`src/rtl/id_issue_ctrl_pkg.sv`:
```
// Shared types and constants for the decode-stage
// dual-issue pairing / hazard controller.
package id_issue_ctrl_pkg;

  typedef enum logic {
    S_PAIR  = 1'b0,
    S_SPLIT = 1'b1
  } state_e;

  localparam logic [3:0] COND_AL = 4'hE;

  function automatic logic ld_hit(
    input logic       use_src,
    input logic [3:0] src,
    input logic       ld1e,
    input logic [3:0] rd1e,
    input logic       ld2e,
    input logic [3:0] rd2e
  );
    return use_src &
           ((ld1e & (src == rd1e)) |
            (ld2e & (src == rd2e)));
  endfunction

endpackage

```
`src/rtl/id_issue_ctrl_sat_counter.sv`:
```
// Saturating event counter: counts up on inc,
// sticks at all-ones instead of wrapping.
module sat_counter #(
  parameter int W = 16
) (
  input  logic         clk,
  input  logic         rst_n,
  input  logic         inc,
  output logic [W-1:0] cnt
);

  // count with saturation
  always_ff @(posedge clk or negedge rst_n) begin
    if (!rst_n)
      cnt <= '0;
    else if (inc && (cnt != {W{1'b1}}))
      cnt <= cnt + 1'b1;
  end

endmodule

```
`src/rtl/id_issue_ctrl.sv`:
```
// Decode-stage dual-issue pairing and hazard control:
// split dependent pairs, stall load-use, squash on branch.
module id_issue_ctrl #(
  parameter int         CNT_WIDTH = 16,
  parameter logic [3:0] COND_AL   = 4'hE
) (
  input  logic                 clk,
  input  logic                 rst_n,
  input  logic                 i_Valid1D,
  input  logic                 i_Valid2D,
  input  logic                 i_RegWrite1D,
  input  logic                 i_RegWrite2D,
  input  logic                 i_MemtoReg1D,
  input  logic                 i_MemtoReg2D,
  input  logic                 i_MemWrite1D,
  input  logic                 i_MemWrite2D,
  input  logic                 i_FlagWrite1D,
  input  logic [3:0]           i_Cond2,
  input  logic [3:0]           i_Rd1,
  input  logic [3:0]           i_Rd2,
  input  logic [3:0]           i_Rn1,
  input  logic [3:0]           i_Rm1,
  input  logic [3:0]           i_Rn2,
  input  logic [3:0]           i_Rm2,
  input  logic                 i_UseRn1,
  input  logic                 i_UseRm1,
  input  logic                 i_UseRn2,
  input  logic                 i_UseRm2,
  input  logic                 i_MemtoReg1E,
  input  logic                 i_MemtoReg2E,
  input  logic [3:0]           i_Rd1E,
  input  logic [3:0]           i_Rd2E,
  input  logic                 i_BranchTakenE,
  output logic                 o_StallF,
  output logic                 o_StallD,
  output logic                 o_FlushD,
  output logic                 o_Flush1E,
  output logic                 o_Flush2E,
  output logic                 o_SplitPending,
  output logic [CNT_WIDTH-1:0] o_SplitCnt,
  output logic [CNT_WIDTH-1:0] o_StallCnt
);

  import id_issue_ctrl_pkg::*;

  state_e state, state_n;

  logic raw, waw, flg, mem;
  logic intra, lu1, lu2, lu;
  logic do_br, do_lu, do_split, do_issue2;

  assign raw =
    i_RegWrite1D &
    ((i_UseRn2 & (i_Rn2 == i_Rd1)) |
     (i_UseRm2 & (i_Rm2 == i_Rd1)));
  assign waw =
    i_RegWrite1D & i_RegWrite2D &
    (i_Rd1 == i_Rd2);
  assign flg =
    i_FlagWrite1D & (i_Cond2 != COND_AL);
  assign mem =
    (i_MemtoReg1D | i_MemWrite1D) &
    (i_MemtoReg2D | i_MemWrite2D);
  assign intra =
    i_Valid1D & i_Valid2D &
    (raw | waw | flg | mem);

  assign lu1 = i_Valid1D & (
    ld_hit(i_UseRn1, i_Rn1, i_MemtoReg1E,
           i_Rd1E, i_MemtoReg2E, i_Rd2E) |
    ld_hit(i_UseRm1, i_Rm1, i_MemtoReg1E,
           i_Rd1E, i_MemtoReg2E, i_Rd2E));
  assign lu2 = i_Valid2D & (
    ld_hit(i_UseRn2, i_Rn2, i_MemtoReg1E,
           i_Rd1E, i_MemtoReg2E, i_Rd2E) |
    ld_hit(i_UseRm2, i_Rm2, i_MemtoReg1E,
           i_Rd1E, i_MemtoReg2E, i_Rd2E));
  assign lu = (state == S_SPLIT) ? lu2
                                 : (lu1 | lu2);

  // one-hot priority select: branch > lu > split
  assign do_br     = rst_n & i_BranchTakenE;
  assign do_lu     = rst_n & ~i_BranchTakenE & lu;
  assign do_split  = rst_n & ~i_BranchTakenE &
                     ~lu & (state == S_PAIR) &
                     intra;
  assign do_issue2 = rst_n & ~i_BranchTakenE &
                     ~lu & (state == S_SPLIT);

  // state register
  always_ff @(posedge clk or negedge rst_n) begin
    if (!rst_n)
      state <= S_PAIR;
    else
      state <= state_n;
  end

  // next state and pipeline controls
  always_comb begin
    state_n   = state;
    o_StallF  = 1'b0;
    o_StallD  = 1'b0;
    o_FlushD  = 1'b0;
    o_Flush1E = 1'b0;
    o_Flush2E = 1'b0;
    unique case (1'b1)
      do_br: begin
        o_FlushD  = 1'b1;
        o_Flush1E = 1'b1;
        o_Flush2E = 1'b1;
        state_n   = S_PAIR;
      end
      do_lu: begin
        o_StallF  = 1'b1;
        o_StallD  = 1'b1;
        o_Flush1E = 1'b1;
        o_Flush2E = 1'b1;
      end
      do_split: begin
        o_StallF  = 1'b1;
        o_StallD  = 1'b1;
        o_Flush2E = 1'b1;
        state_n   = S_SPLIT;
      end
      do_issue2: begin
        o_Flush1E = 1'b1;
        state_n   = S_PAIR;
      end
      default: ;
    endcase
  end

  assign o_SplitPending = rst_n & (state == S_SPLIT);

  sat_counter #(.W(CNT_WIDTH)) u_split_cnt (
    .clk   (clk),
    .rst_n (rst_n),
    .inc   (do_split),
    .cnt   (o_SplitCnt)
  );

  sat_counter #(.W(CNT_WIDTH)) u_stall_cnt (
    .clk   (clk),
    .rst_n (rst_n),
    .inc   (do_lu),
    .cnt   (o_StallCnt)
  );

endmodule

```
`config.mk`:
```
export PLATFORM = asap7
export DESIGN_NAME = id_issue_ctrl
export DESIGN_NICKNAME = d
export VERILOG_FILES = /design/src/rtl/id_issue_ctrl_pkg.sv /design/src/rtl/id_issue_ctrl_sat_counter.sv /design/src/rtl/id_issue_ctrl.sv
export SDC_FILE = /design/constraint.sdc
export NUM_CORES = 1
export LEC_CHECK = 0
export CAP_MARGIN = 30
export CORE_UTILIZATION = 45
export CORNER = BC
export DETAILED_ROUTE_END_ITERATION = 7
export DONT_BUFFER_PORTS = 1
export MAX_ROUTING_LAYER = M5
export PLACE_DENSITY_LB_ADDON = 0.12
export SLEW_MARGIN = 20
export SYNTH_ARGS = -nofsm -noshare
export SYNTH_HDL_FRONTEND = slang
export SYNTH_SLANG_ARGS = --single-unit
```
`constraint.sdc`:
```
# times in ps, capacitances in fF
create_clock -name clk -period 634 [get_ports clk]
set_clock_uncertainty 5 [all_clocks]
set_input_delay 95.1 -clock clk [delete_from_list [all_inputs] [get_ports clk]]
set_output_delay 95.1 -clock clk [all_outputs]
set_load 0.5 [all_outputs]
```
`asap7_excerpts/config.mk`:
```
# Excerpt of asap7/config.mk
# A value set with ?= is a default, which the design's own settings replace.
export DONT_USE_CELLS          = *x1p*_ASAP7* *xp*_ASAP7*
export DONT_USE_CELLS          += SDF* ICG*
export IO_PLACER_H             ?= M4
export IO_PLACER_V             ?= M5
export PLACE_DENSITY ?= 0.60
export MIN_ROUTING_LAYER       ?= M2
export MIN_CLK_ROUTING_LAYER   ?= M4
export MAX_ROUTING_LAYER       ?= M7
```
`asap7_excerpts/tech.lef`:
```
# Excerpt of asap7/lef/asap7_tech_1x_201209.lef
LAYER M2
  TYPE ROUTING ;
  DIRECTION HORIZONTAL ;
  WIDTH 0.018 ;
  PITCH 0.045 0.036 ;
END M2
LAYER M3
  TYPE ROUTING ;
  DIRECTION VERTICAL ;
  PITCH 0.036 ;
  WIDTH 0.018 ;
END M3
LAYER M4
  TYPE ROUTING ;
  DIRECTION HORIZONTAL ;
  PITCH 0.048 ;
  WIDTH 0.024 ;
END M4
LAYER M5
  TYPE ROUTING ;
  DIRECTION VERTICAL ;
  PITCH 0.048 ;
  WIDTH 0.024 ;
END M5
LAYER M6
  TYPE ROUTING ;
  DIRECTION HORIZONTAL ;
  PITCH 0.064 ;
  WIDTH 0.032 ;
END M6
LAYER M7
  TYPE ROUTING ;
  DIRECTION VERTICAL ;
  PITCH 0.064 ;
  WIDTH 0.032 ;
  TYPE ROUTING ;
  DIRECTION VERTICAL ;
END M7
# Excerpt of asap7/lef/asap7sc7p5t_28_R_1x_220121a.lef
SITE asap7sc7p5t
  CLASS CORE ;
  SIZE 0.054 BY 0.270 ;
END asap7sc7p5t
```
`asap7_excerpts/setRC.tcl`:
```
# Excerpt of asap7/setRC.tcl
# Resistance in kohm and capacitance in fF, per um of wire. Final timing uses extracted values instead.
set_layer_rc -layer M2 -resistance 4.62311E-02 -capacitance 1.84542E-01
set_layer_rc -layer M3 -resistance 3.63251E-02 -capacitance 1.53955E-01
set_layer_rc -layer M4 -resistance 2.03083E-02 -capacitance 1.89434E-01
set_layer_rc -layer M5 -resistance 1.93005E-02 -capacitance 1.71593E-01
set_layer_rc -layer M6 -resistance 1.18619E-02 -capacitance 1.76146E-01
set_layer_rc -layer M7 -resistance 1.25311E-02 -capacitance 1.47030E-01
set_wire_rc -signal -resistance 3.23151E-02 -capacitance 1.73323E-01
set_wire_rc -clock -resistance 5.13971E-02 -capacitance 1.44549E-01
```
`asap7_excerpts/cells.lib`:
```
/* Excerpt of the cell library that the flow read, with its values unchanged. Cells: for some kinds
   of gate, the type with the most total area after synthesis. Some cells of the worst setup path
   after layout are included. Delay tables are given for some arcs of that path, cut to the rows and
   columns near its slews and loads. Of an arc's conditions, only those that set its delay on the
   path are kept. Further tables are examples, with their first few index points only. All files
   have the units and conditions of the first. Everything else is left out. */
/* asap7/lib/NLDM/asap7sc7p5t_AO_RVT_FF_nldm_211120.lib.gz */
library (asap7sc7p5t_AO_RVT_FF_nldm_211120) {
  delay_model : table_lookup;
  capacitive_load_unit (1,ff);
  leakage_power_unit : "1pW";
  time_unit : "1ps";
  voltage_unit : "1V";
  nom_temperature : 0;
  nom_voltage : 0.77;
  operating_conditions (PVT_0P77V_0C) {
    process : 1;
    temperature : 0;
    voltage : 0.77;
  }
  lu_table_template (delay_template_7x7_x1) {
    variable_1 : input_net_transition;
    variable_2 : total_output_net_capacitance;
  }
  cell (AOI22x1_ASAP7_75t_R) {
    area : 0.1458;
    pin (Y) {
      direction : output;
      function : "(!A1 * !B1) + (!A1 * !B2) + (!A2 * !B1) + (!A2 * !B2)";
      max_capacitance : 46.08;
      timing () {
        related_pin : "A2";
        timing_sense : negative_unate;
        timing_type : combinational;
        when : "(A1 * !B1 * B2)";
        cell_rise (delay_template_7x7_x1) {
          index_1 ("10, 20, 40");
          index_2 ("11.52, 23.04, 46.08");
          values ( \
            "37.6025, 66.7797, 125.049", \
            "40.6921, 69.8301, 128.122", \
            "47.1632, 76.4916, 134.293" \
          );
        }
      }
    }
    pin (A1) {
      direction : input;
      capacitance : 1.19891;
    }
    pin (A2) {
      direction : input;
      capacitance : 1.33496;
    }
    pin (B1) {
      direction : input;
      capacitance : 1.10319;
    }
    pin (B2) {
      direction : input;
      capacitance : 1.24856;
    }
  }
}
/* asap7/lib/NLDM/asap7sc7p5t_SIMPLE_RVT_FF_nldm_211120.lib.gz */
library (asap7sc7p5t_SIMPLE_RVT_FF_nldm_250407) {
  lu_table_template (delay_template_7x7) {
    variable_1 : input_net_transition;
    variable_2 : total_output_net_capacitance;
  }
  power_lut_template (power_template_7x7) {
    variable_1 : input_transition_time;
    variable_2 : total_output_net_capacitance;
  }
  cell (AND4x1_ASAP7_75t_R) {
    area : 0.10206;
    cell_leakage_power : 60.849;
    leakage_power () {
      value : 60.849;
    }
    pin (Y) {
      direction : output;
      function : "(A * B * C * D)";
      max_capacitance : 46.08;
      timing () {
        related_pin : "C";
        timing_sense : positive_unate;
        timing_type : combinational;
        cell_fall (delay_template_7x7) {
          index_1 ("5, 10");
          index_2 ("0.72, 1.44");
          values ( \
            "11.5467, 13.4994", \
            "13.2282, 15.187" \
          );
        }
      }
    }
    pin (A) {
      direction : input;
      capacitance : 0.65759;
    }
    pin (B) {
      direction : input;
      capacitance : 0.613859;
    }
    pin (C) {
      direction : input;
      capacitance : 0.612111;
    }
    pin (D) {
      direction : input;
      capacitance : 0.630056;
    }
  }
  cell (NAND2x1_ASAP7_75t_R) {
    area : 0.08748;
    pin (Y) {
      direction : output;
      function : "(!A) + (!B)";
      max_capacitance : 46.08;
      timing () {
        related_pin : "B";
        timing_sense : negative_unate;
        timing_type : combinational;
        cell_rise (delay_template_7x7) {
          index_1 ("10, 20, 40");
          index_2 ("0.72, 1.44, 2.88");
          values ( \
            "7.80387, 9.91639, 13.8902", \
            "10.0462, 12.84, 17.2648", \
            "13.3297, 16.99, 22.7989" \
          );
        }
      }
    }
    pin (A) {
      direction : input;
      capacitance : 1.07898;
    }
    pin (B) {
      direction : input;
      capacitance : 1.08055;
    }
  }
  cell (OR4x1_ASAP7_75t_R) {
    area : 0.10206;
    pin (Y) {
      direction : output;
      function : "(A) + (B) + (C) + (D)";
      max_capacitance : 46.08;
      timing () {
        related_pin : "D";
        timing_sense : positive_unate;
        timing_type : combinational;
        cell_fall (delay_template_7x7) {
          index_1 ("5, 10, 20");
          index_2 ("1.44, 2.88");
          values ( \
            "28.3551, 33.0621", \
            "29.148, 33.85", \
            "30.6621, 35.3639" \
          );
        }
      }
    }
    pin (A) {
      direction : input;
      capacitance : 0.65693;
    }
    pin (B) {
      direction : input;
      capacitance : 0.613645;
    }
    pin (C) {
      direction : input;
      capacitance : 0.612334;
    }
    pin (D) {
      direction : input;
      capacitance : 0.630443;
    }
  }
  cell (XNOR2x2_ASAP7_75t_R) {
    area : 0.16038;
    cell_leakage_power : 154.365;
    leakage_power () {
      value : 154.365;
    }
    pin (Y) {
      direction : output;
      function : "(A * B) + (!A * !B)";
      max_capacitance : 92.16;
      internal_power () {
        related_pin : "B";
        rise_power (power_template_7x7) {
          index_1 ("5, 10");
          index_2 ("1.44, 2.88");
          values ( \
            "1.28126, 1.30148", \
            "1.26902, 1.28803" \
          );
        }
      }
    }
    pin (A) {
      direction : input;
      capacitance : 1.08224;
    }
    pin (B) {
      direction : input;
      capacitance : 1.01434;
    }
  }
}
/* asap7/lib/NLDM/asap7sc7p5t_SEQ_RVT_FF_nldm_220123.lib */
library (asap7sc7p5t_SEQ_RVT_FF_nldm_220123) {
  power_lut_template (passive_power_template_7x1) {
    variable_1 : input_transition_time;
  }
  cell (DFFASRHQNx1_ASAP7_75t_R) {
    area : 0.37908;
    leakage_power () {
      value : 190.671;
    }
    pin (QN) {
      direction : output;
      function : "IQN";
      max_capacitance : 46.08;
    }
    pin (CLK) {
      direction : input;
      capacitance : 0.503152;
      internal_power () {
        when : "(!D * !RESETN * !SETN * !QN)";
        rise_power (passive_power_template_7x1) {
          index_1 ("5, 10");
          values ( \
            "0.3345, 0.32966" \
          );
        }
      }
    }
    pin (D) {
      direction : input;
      capacitance : 0.623429;
    }
    pin (RESETN) {
      direction : input;
      capacitance : 0.802909;
    }
    pin (SETN) {
      direction : input;
      capacitance : 1.16446;
    }
    ff (IQN,IQNN) {
      clear : "!SETN";
      clocked_on : "CLK";
      next_state : "!D";
      preset : "!RESETN";
    }
  }
}
```
# Yosys cells after proc, flatten, opt, wreduce, memory -nomap -nowiden

Cells that the tools add are included.

Logic and storage cells: 79
Bits of input ports: 54
Bits in latches: 0
Register bits: 33
Memory bits (writable): 0
ROM bits: 0
Memories kept: 0

Add/subtract/negate cells: 2
Multipliers: 0
Shifts and indexed selects: 0
Muxes and demuxes: 6
Bitwise gates (word level): 47
Divide/modulo/power cells: 0
Magnitude comparators: 0
Reduce and logical (&&, ||, !) cells: 7
Equality and inequality tests: 14

Operator list:

| operator                                       | count |
|---|---|
| == test 4 bit                                  | 11 |
| adder 16 x 1 -> 16 bit (second input constant) | 2 |
| inequality test 16 bit (second input constant) | 2 |
| AND 1 bit                                      | 31 |
| bitwise OR 1 bit                               | 13 |
| OR reduction 3 bit                             | 2 |
| two-way mux 1 bit                              | 5 |
| inequality test 4 bit (second input constant)  | 1 |
| OR reduction 2 bit                             | 2 |
| inverter 1 bit                                 | 3 |
| logical AND 1 bit                              | 2 |
| case mux 1 bit (2 select lines)                | 1 |
| nonzero test 2 bit                             | 1 |

# Longest topological paths before layout

Depth after elaboration: 14
Depth in mapped cells: 10
Mapped depth without buffers: 7

# Hierarchy

Synthesis repeated with hierarchy kept, for this count alone.

Cells, all modules: 248
Area, all modules: 35.969 sq um

Modules (own cells, without submodules):

| module        | times used | seq. area each (sq um) | area each (sq um) | cells each |
|---|---|---|---|---|
| sat_counter   | 2          | 6.065                  | 12.174            | 80 |
| id_issue_ctrl | 1          | 0.379                  | 11.620            | 88 |

# Worst setup path after synthesis

OpenSTA, ideal clock, no wires.

Path kind: input -> output
Start point: input port i_Rd1E[2]
End point: output port o_StallF
Required time: 533.9 ps
Arrival: 274.8 ps
Buffers on the path: 3
Cell stages on the path: 10
Setup slack: 259.1 ps
Cell sequence: XNOR2x2 AND3x1 AND4x1 OR4x1 AOI22x1 BUFx2 BUFx2 NAND2x1 OAI21x1 BUFx2

Cells in the longest elaborated chain, start to end: 14
Elaborated cells between the ends (all ways): 29
Classes of those cells: 4 x eq/ne; 2 x mux; 22 x bitwise; 1 x reduce/logical

Ends and longest elaborated chain:

| item                                | RTL line                                 | RTL |
|---|---|---|
| start: declaration                  | id_issue_ctrl.sv:31                      | `input logic [3:0] i_Rd1E,` |
| == test 4 bit                       | id_issue_ctrl_pkg.sv:21                  | `((ld1e & (src == rd1e)) \|` |
| AND 1 bit                           | id_issue_ctrl_pkg.sv:21                  |  |
| bitwise OR 1 bit                    | id_issue_ctrl_pkg.sv:21                  |  |
| AND 1 bit                           | id_issue_ctrl_pkg.sv:20                  | `return use_src &` |
| bitwise OR 1 bit (on tied branches) | id_issue_ctrl.sv:70, id_issue_ctrl.sv:75 |  |
| AND 1 bit (on tied branches)        | id_issue_ctrl.sv:68, id_issue_ctrl.sv:73 |  |
| bitwise OR 1 bit                    | id_issue_ctrl.sv:79                      | `: (lu1 \| lu2);` |
| two-way mux 1 bit (*)               | id_issue_ctrl.sv:78                      | `assign lu = (state == S_SPLIT) ? lu2` |
| inverter 1 bit                      | id_issue_ctrl.sv:85                      | `~lu & (state == S_PAIR) &` |
| AND 1 bit                           | id_issue_ctrl.sv:84                      | `assign do_split = rst_n & ~i_BranchTakenE &` |
| AND 1 bit (2 in series)             | id_issue_ctrl.sv:85                      |  |
| OR reduction 2 bit (no line) (*)    | n/a                                      |  |
| two-way mux 1 bit (*)               | n/a                                      |  |
| end: declaration                    | id_issue_ctrl.sv:34                      | `output logic o_StallF,` |

Every way passes the cells marked *; elsewhere a longest branch is shown, timed or not.

# Worst setup path after layout

Start point: input port i_Rn2[1]
End point: output port o_Flush2E

Cells in the longest elaborated chain, start to end: 14
Elaborated cells between the ends (all ways): 25
Classes of those cells: 3 x eq/ne; 2 x mux; 19 x bitwise; 1 x reduce/logical

Ends and longest elaborated chain:

| item                             | RTL line                                         | RTL |
|---|---|---|
| start: declaration               | id_issue_ctrl.sv:23                              | `input logic [3:0] i_Rn2,` |
| == test 4 bit (on tied branches) | id_issue_ctrl_pkg.sv:21, id_issue_ctrl_pkg.sv:22 |  |
| AND 1 bit (on tied branches)     | id_issue_ctrl_pkg.sv:21, id_issue_ctrl_pkg.sv:22 |  |
| bitwise OR 1 bit                 | id_issue_ctrl_pkg.sv:21                          |  |
| AND 1 bit                        | id_issue_ctrl_pkg.sv:20                          |  |
| bitwise OR 1 bit                 | id_issue_ctrl.sv:75                              | `i_Rd1E, i_MemtoReg2E, i_Rd2E) \|` |
| AND 1 bit                        | id_issue_ctrl.sv:73                              | `assign lu2 = i_Valid2D & (` |
| bitwise OR 1 bit                 | id_issue_ctrl.sv:79                              |  |
| two-way mux 1 bit                | id_issue_ctrl.sv:78                              |  |
| inverter 1 bit                   | id_issue_ctrl.sv:85                              |  |
| AND 1 bit                        | id_issue_ctrl.sv:84                              |  |
| AND 1 bit (2 in series)          | id_issue_ctrl.sv:85                              |  |
| OR reduction 3 bit (no line) (*) | n/a                                              |  |
| two-way mux 1 bit (*)            | id_issue_ctrl.sv:106                             | `unique case (1'b1)` |
| end: declaration                 | id_issue_ctrl.sv:38                              | `output logic o_Flush2E,` |

Marks and branches as above.

# Cells and area after synthesis, for the excerpt's cell types

Instances and area:

| library cell     | count | area of all instances (sq um) |
|---|---|---|
| DFFASRHQNx1      | 33    | 12.510 |
| XNOR2x2          | 61    | 9.783 |
| AND4x1           | 20    | 2.041 |
| NAND2x1          | 8     | 0.700 |
| OR4x1            | 6     | 0.612 |
| AOI22x1          | 1     | 0.146 |
| other types (23) | 128   | 11.431 |
| all cells        | 257   | 37.223 |

# Worst setup path after layout, arc by arc

Loads are pin plus wire capacitance. Wire resistance can move a delay away from a plain table lookup.

Path kind: input -> output
Input arrival: 95.1 ps

Arc by arc:

| library cell | pins  | edge in and out | wire delay to the input (ps) | slew at the input (ps) | fanout | load capacitance (fF) | cell delay (ps) |
|---|---|---|---|---|---|---|---|
| XNOR2x2      | B->Y  | rise->fall      | 0.2                          | 0.7                    | 1      | 0.68                  | 22.1 |
| AND3x1       | C->Y  | fall->fall      | 0.0                          | 6.6                    | 1      | 0.85                  | 12.3 |
| AND4x1       | C->Y  | fall->fall      | 0.1                          | 6.7                    | 1      | 0.75                  | 12.2 |
| OR4x1        | D->Y  | fall->fall      | 0.1                          | 6.5                    | 1      | 1.58                  | 29.0 |
| AOI22x1      | A2->Y | fall->rise      | 0.2                          | 14.6                   | 18     | 14.71                 | 45.5 |
| BUFx12       | A->Y  | rise->rise      | 1.2                          | 95.9                   | 21     | 17.68                 | 37.3 |
| NAND2x1      | A->Y  | rise->fall      | 4.1                          | 23.2                   | 3      | 3.82                  | 15.2 |
| NAND2x1      | B->Y  | fall->rise      | 0.3                          | 27.8                   | 1      | 0.90                  | 12.1 |

Arrival: 287.1 ps
Required time: 533.9 ps
Setup slack: 246.8 ps

==> flow_summary.ini <==
[yosys]
ys_seq_area_share_pct = 33.6
synthTopCellsByArea = DFFASRHQNx1 (34%), XNOR2x2 (26%), AND4x1 (5.5%)
yosys_warnings = 1
synth_ff_type = DFFASRHQNx1
yosys.area.top_type = DFFASRHQNx1
synth.top_cell.area_share_pct = 33.6
synth_seq_cells = 33
yosys-top-cells-count = XNOR2x2 (61), INVx1 (40), DFFASRHQNx1 (33)
async_flop_share_pct = 100
synth_most_common_cell = XNOR2x2
ys_types = 29
syn_inst = 257
syn_area_per_cell_um2 = 0.145
syn-cell-area_um2 = 37.2

[timing]
setup_viol_count_final = 0
worstMarginPinSlew_ps = 96.4
hold_violations = 0
rsz0062_at_grt = no
max_freq_mhz = 2580
slew-limit-headroom_pct = 69.9
fin_crit_sh_pct = 61.1
tns_ps = 0
maxSlewViolCount = 0
finalCriticalPeriod_ps = 387

[placed_design]
place_area_um2 = 39.9
hpwl_um = 564
gp_congestion = 0.596
io_buffers = 0

[route]
vias = 2344
dr_wl_m4_um = 100
drc_errors = 0
first_pass_iters = 3
wl_per_cell_um = 1.96
drt-m2-wl_um = 236
ant_nets = 0
route.m3.wl_um = 302
viasPerCell = 6.58
drt-initial-drc-count = 55
wirelength_um = 697

[worst_setup_path]
end_kind = output port
critPathSlowestCell = AOI22x1
cpPeakStageDelay_ps = 45
path_buf_inv = 1
cp.arrival_ps = 287
worstSetupStartpointType = primary input
cp.required_ps = 534
path_delay_family = simple AND/OR/NAND/NOR gates
path_common_cell = NAND2x1
path_cells = XNOR2x2, AND3x1, AND4x1, OR4x1, AOI22x1, BUFx12, NAND2x1, NAND2x1
cp_max_fo = 21
critPathKind = primary input to output port
rrSetupSlack_ps = 319

[clock_tree]
clk_pin_slew_worst_paths_ps = 27
cts_setup_buffers = 0
clock-sinks = 33
cts_root_buf = BUFx2
cts_resized = 0
holdBufCountCts = 0
cts_buffer_depth = 2
htree_levels = 2
clk_latency_ps = 39
numCtsBuffers = 5
tritoncts = built

[layout]
diodes = 0
fillers = 424
drive_gt1_share_pct = 32.8
regArea_um2 = 12.5
stdcell_area_um2 = 41.0
nNetsFinal = 343
multiInputGateArea_um2 = 22.2
areaGrowthSynthToFinish_pct = 10.2

[die]
start_util_pct = 46.3
row_count = 33
pin_count = 92
core_area_um2 = 80.4
die_y_um = 11.1
dieArea_um2 = 123
die_w_um = 11.1

[global_routing]
m3_usage_pct = 13.3
grtUsagem4_pct = 4.57
overflow = 0
gr-max-usage-layer = M2
grt_start_max_net_pins = 40
grtUsageTotal_pct = 9.34
grtUsagem2_pct = 14.4
grt_pass1_vias = 2333
grt_pass1_wl_um = 1130

[run_status]
outcome = completed

[run]
cap_violations = 0

[hold_path]
min_path_type = primary input to async pin

[power_and_ir_drop]
powerDensity_nw_per_um2 = 6520
power_leakage_nw = 24.8
ir_drop_v = 0.00177
## placed cells by master (no fill, tap or decap), types with 3 or more instances in the layout
master       instances
AO21x1               4
BUFx12               3
TIEHIx1             33
OR3x1                3
NOR2x1               5
OA21x2               3
DFFASRHQNx1         33
OR5x1                8
NAND2x1              8
AND4x1              20
XNOR2x1             11
BUFx2                5
AND2x2               6
AND5x1               4
AND3x1              14
OAI21x1              3
XNOR2x2             61
INVx1               40
OR4x2                7
OR3x2                5
OR4x1                6
## per-layer routing
| metal | vias to the layer above | part of all wire [%] |
|---|---|---|
| M1 | 877 | - |
| M2 | 1248 | 34 |
| M3 | 166 | 43 |
| M4 | 53 | 14 |
| M5 | 0 | 8.2 |
| M6 | 0 | 0 |
| M7 | - | 0 |
## registers in the layout, indices dropped and copies added, names as in the netlist
signal and flops:
u_stall_cnt.cnt 16, u_split_cnt.cnt 16, state 1
## kinds of logic after synthesis
group / synth area share (%)
AOI/OAI and AO/OA: 4.07
xor gates and xnor gates: 31.5
buffers and inverters: 6.50
DFF: 33.6
other: 0.118
and+or+nand+nor: 24.2
## cell type report
cell class	instances	share of cell area (%)
clock buffer	7	2.03
clock inverter	1	0.213
inverter	40	4.26
multi-input combinational	175	54.2
sequential	33	30.5
tap	66	4.69
tie	33	3.52
timing repair buffer	1	0.569
## path summary, 6_finish.rpt
path,startpoint,endpoint,depth (start not counted)
hold reg to reg,u_stall_cnt.cnt[15],u_stall_cnt.cnt[15],1
setup reg to reg,u_stall_cnt.cnt[0],u_stall_cnt.cnt[12],7
hold / removal,rst_n,u_stall_cnt.cnt[5],0
min in group clk,u_stall_cnt.cnt[15],u_stall_cnt.cnt[15],1
max in group asynchronous,rst_n,u_split_cnt.cnt[3],0
setup / recovery,i_Rn2[1],o_Flush2E,8
## report_power, final
group	total [mW]	switching [mW]	leakage, nW	internal (mW)
Combinational	0.0888	0.0340	20.4	0.0547
Clock	0.0618	0.0289	0.739	0.0329
Sequential	0.117	0.0243	3.76	0.0928
## metrics by stage
step | util (%) | setup slack (ps) | instances | power, mW | hold WS, ps
floorplan | - | 259 | 289 | 0.199 | 32.8
global placement | 49.6 | 227 | 347 | 0.208 | 34.1
detailed placement | 49.6 | 227 | 347 | 0.208 | 34.7
CTS | 50.8 | 226 | 355 | 0.270 | 28.5
global route | 51.1 | 240 | 356 | 0.280 | 25.9
finish | 51.1 | 247 | 356 | 0.268 | 29.4
Power figures use the tool's default switching activity.
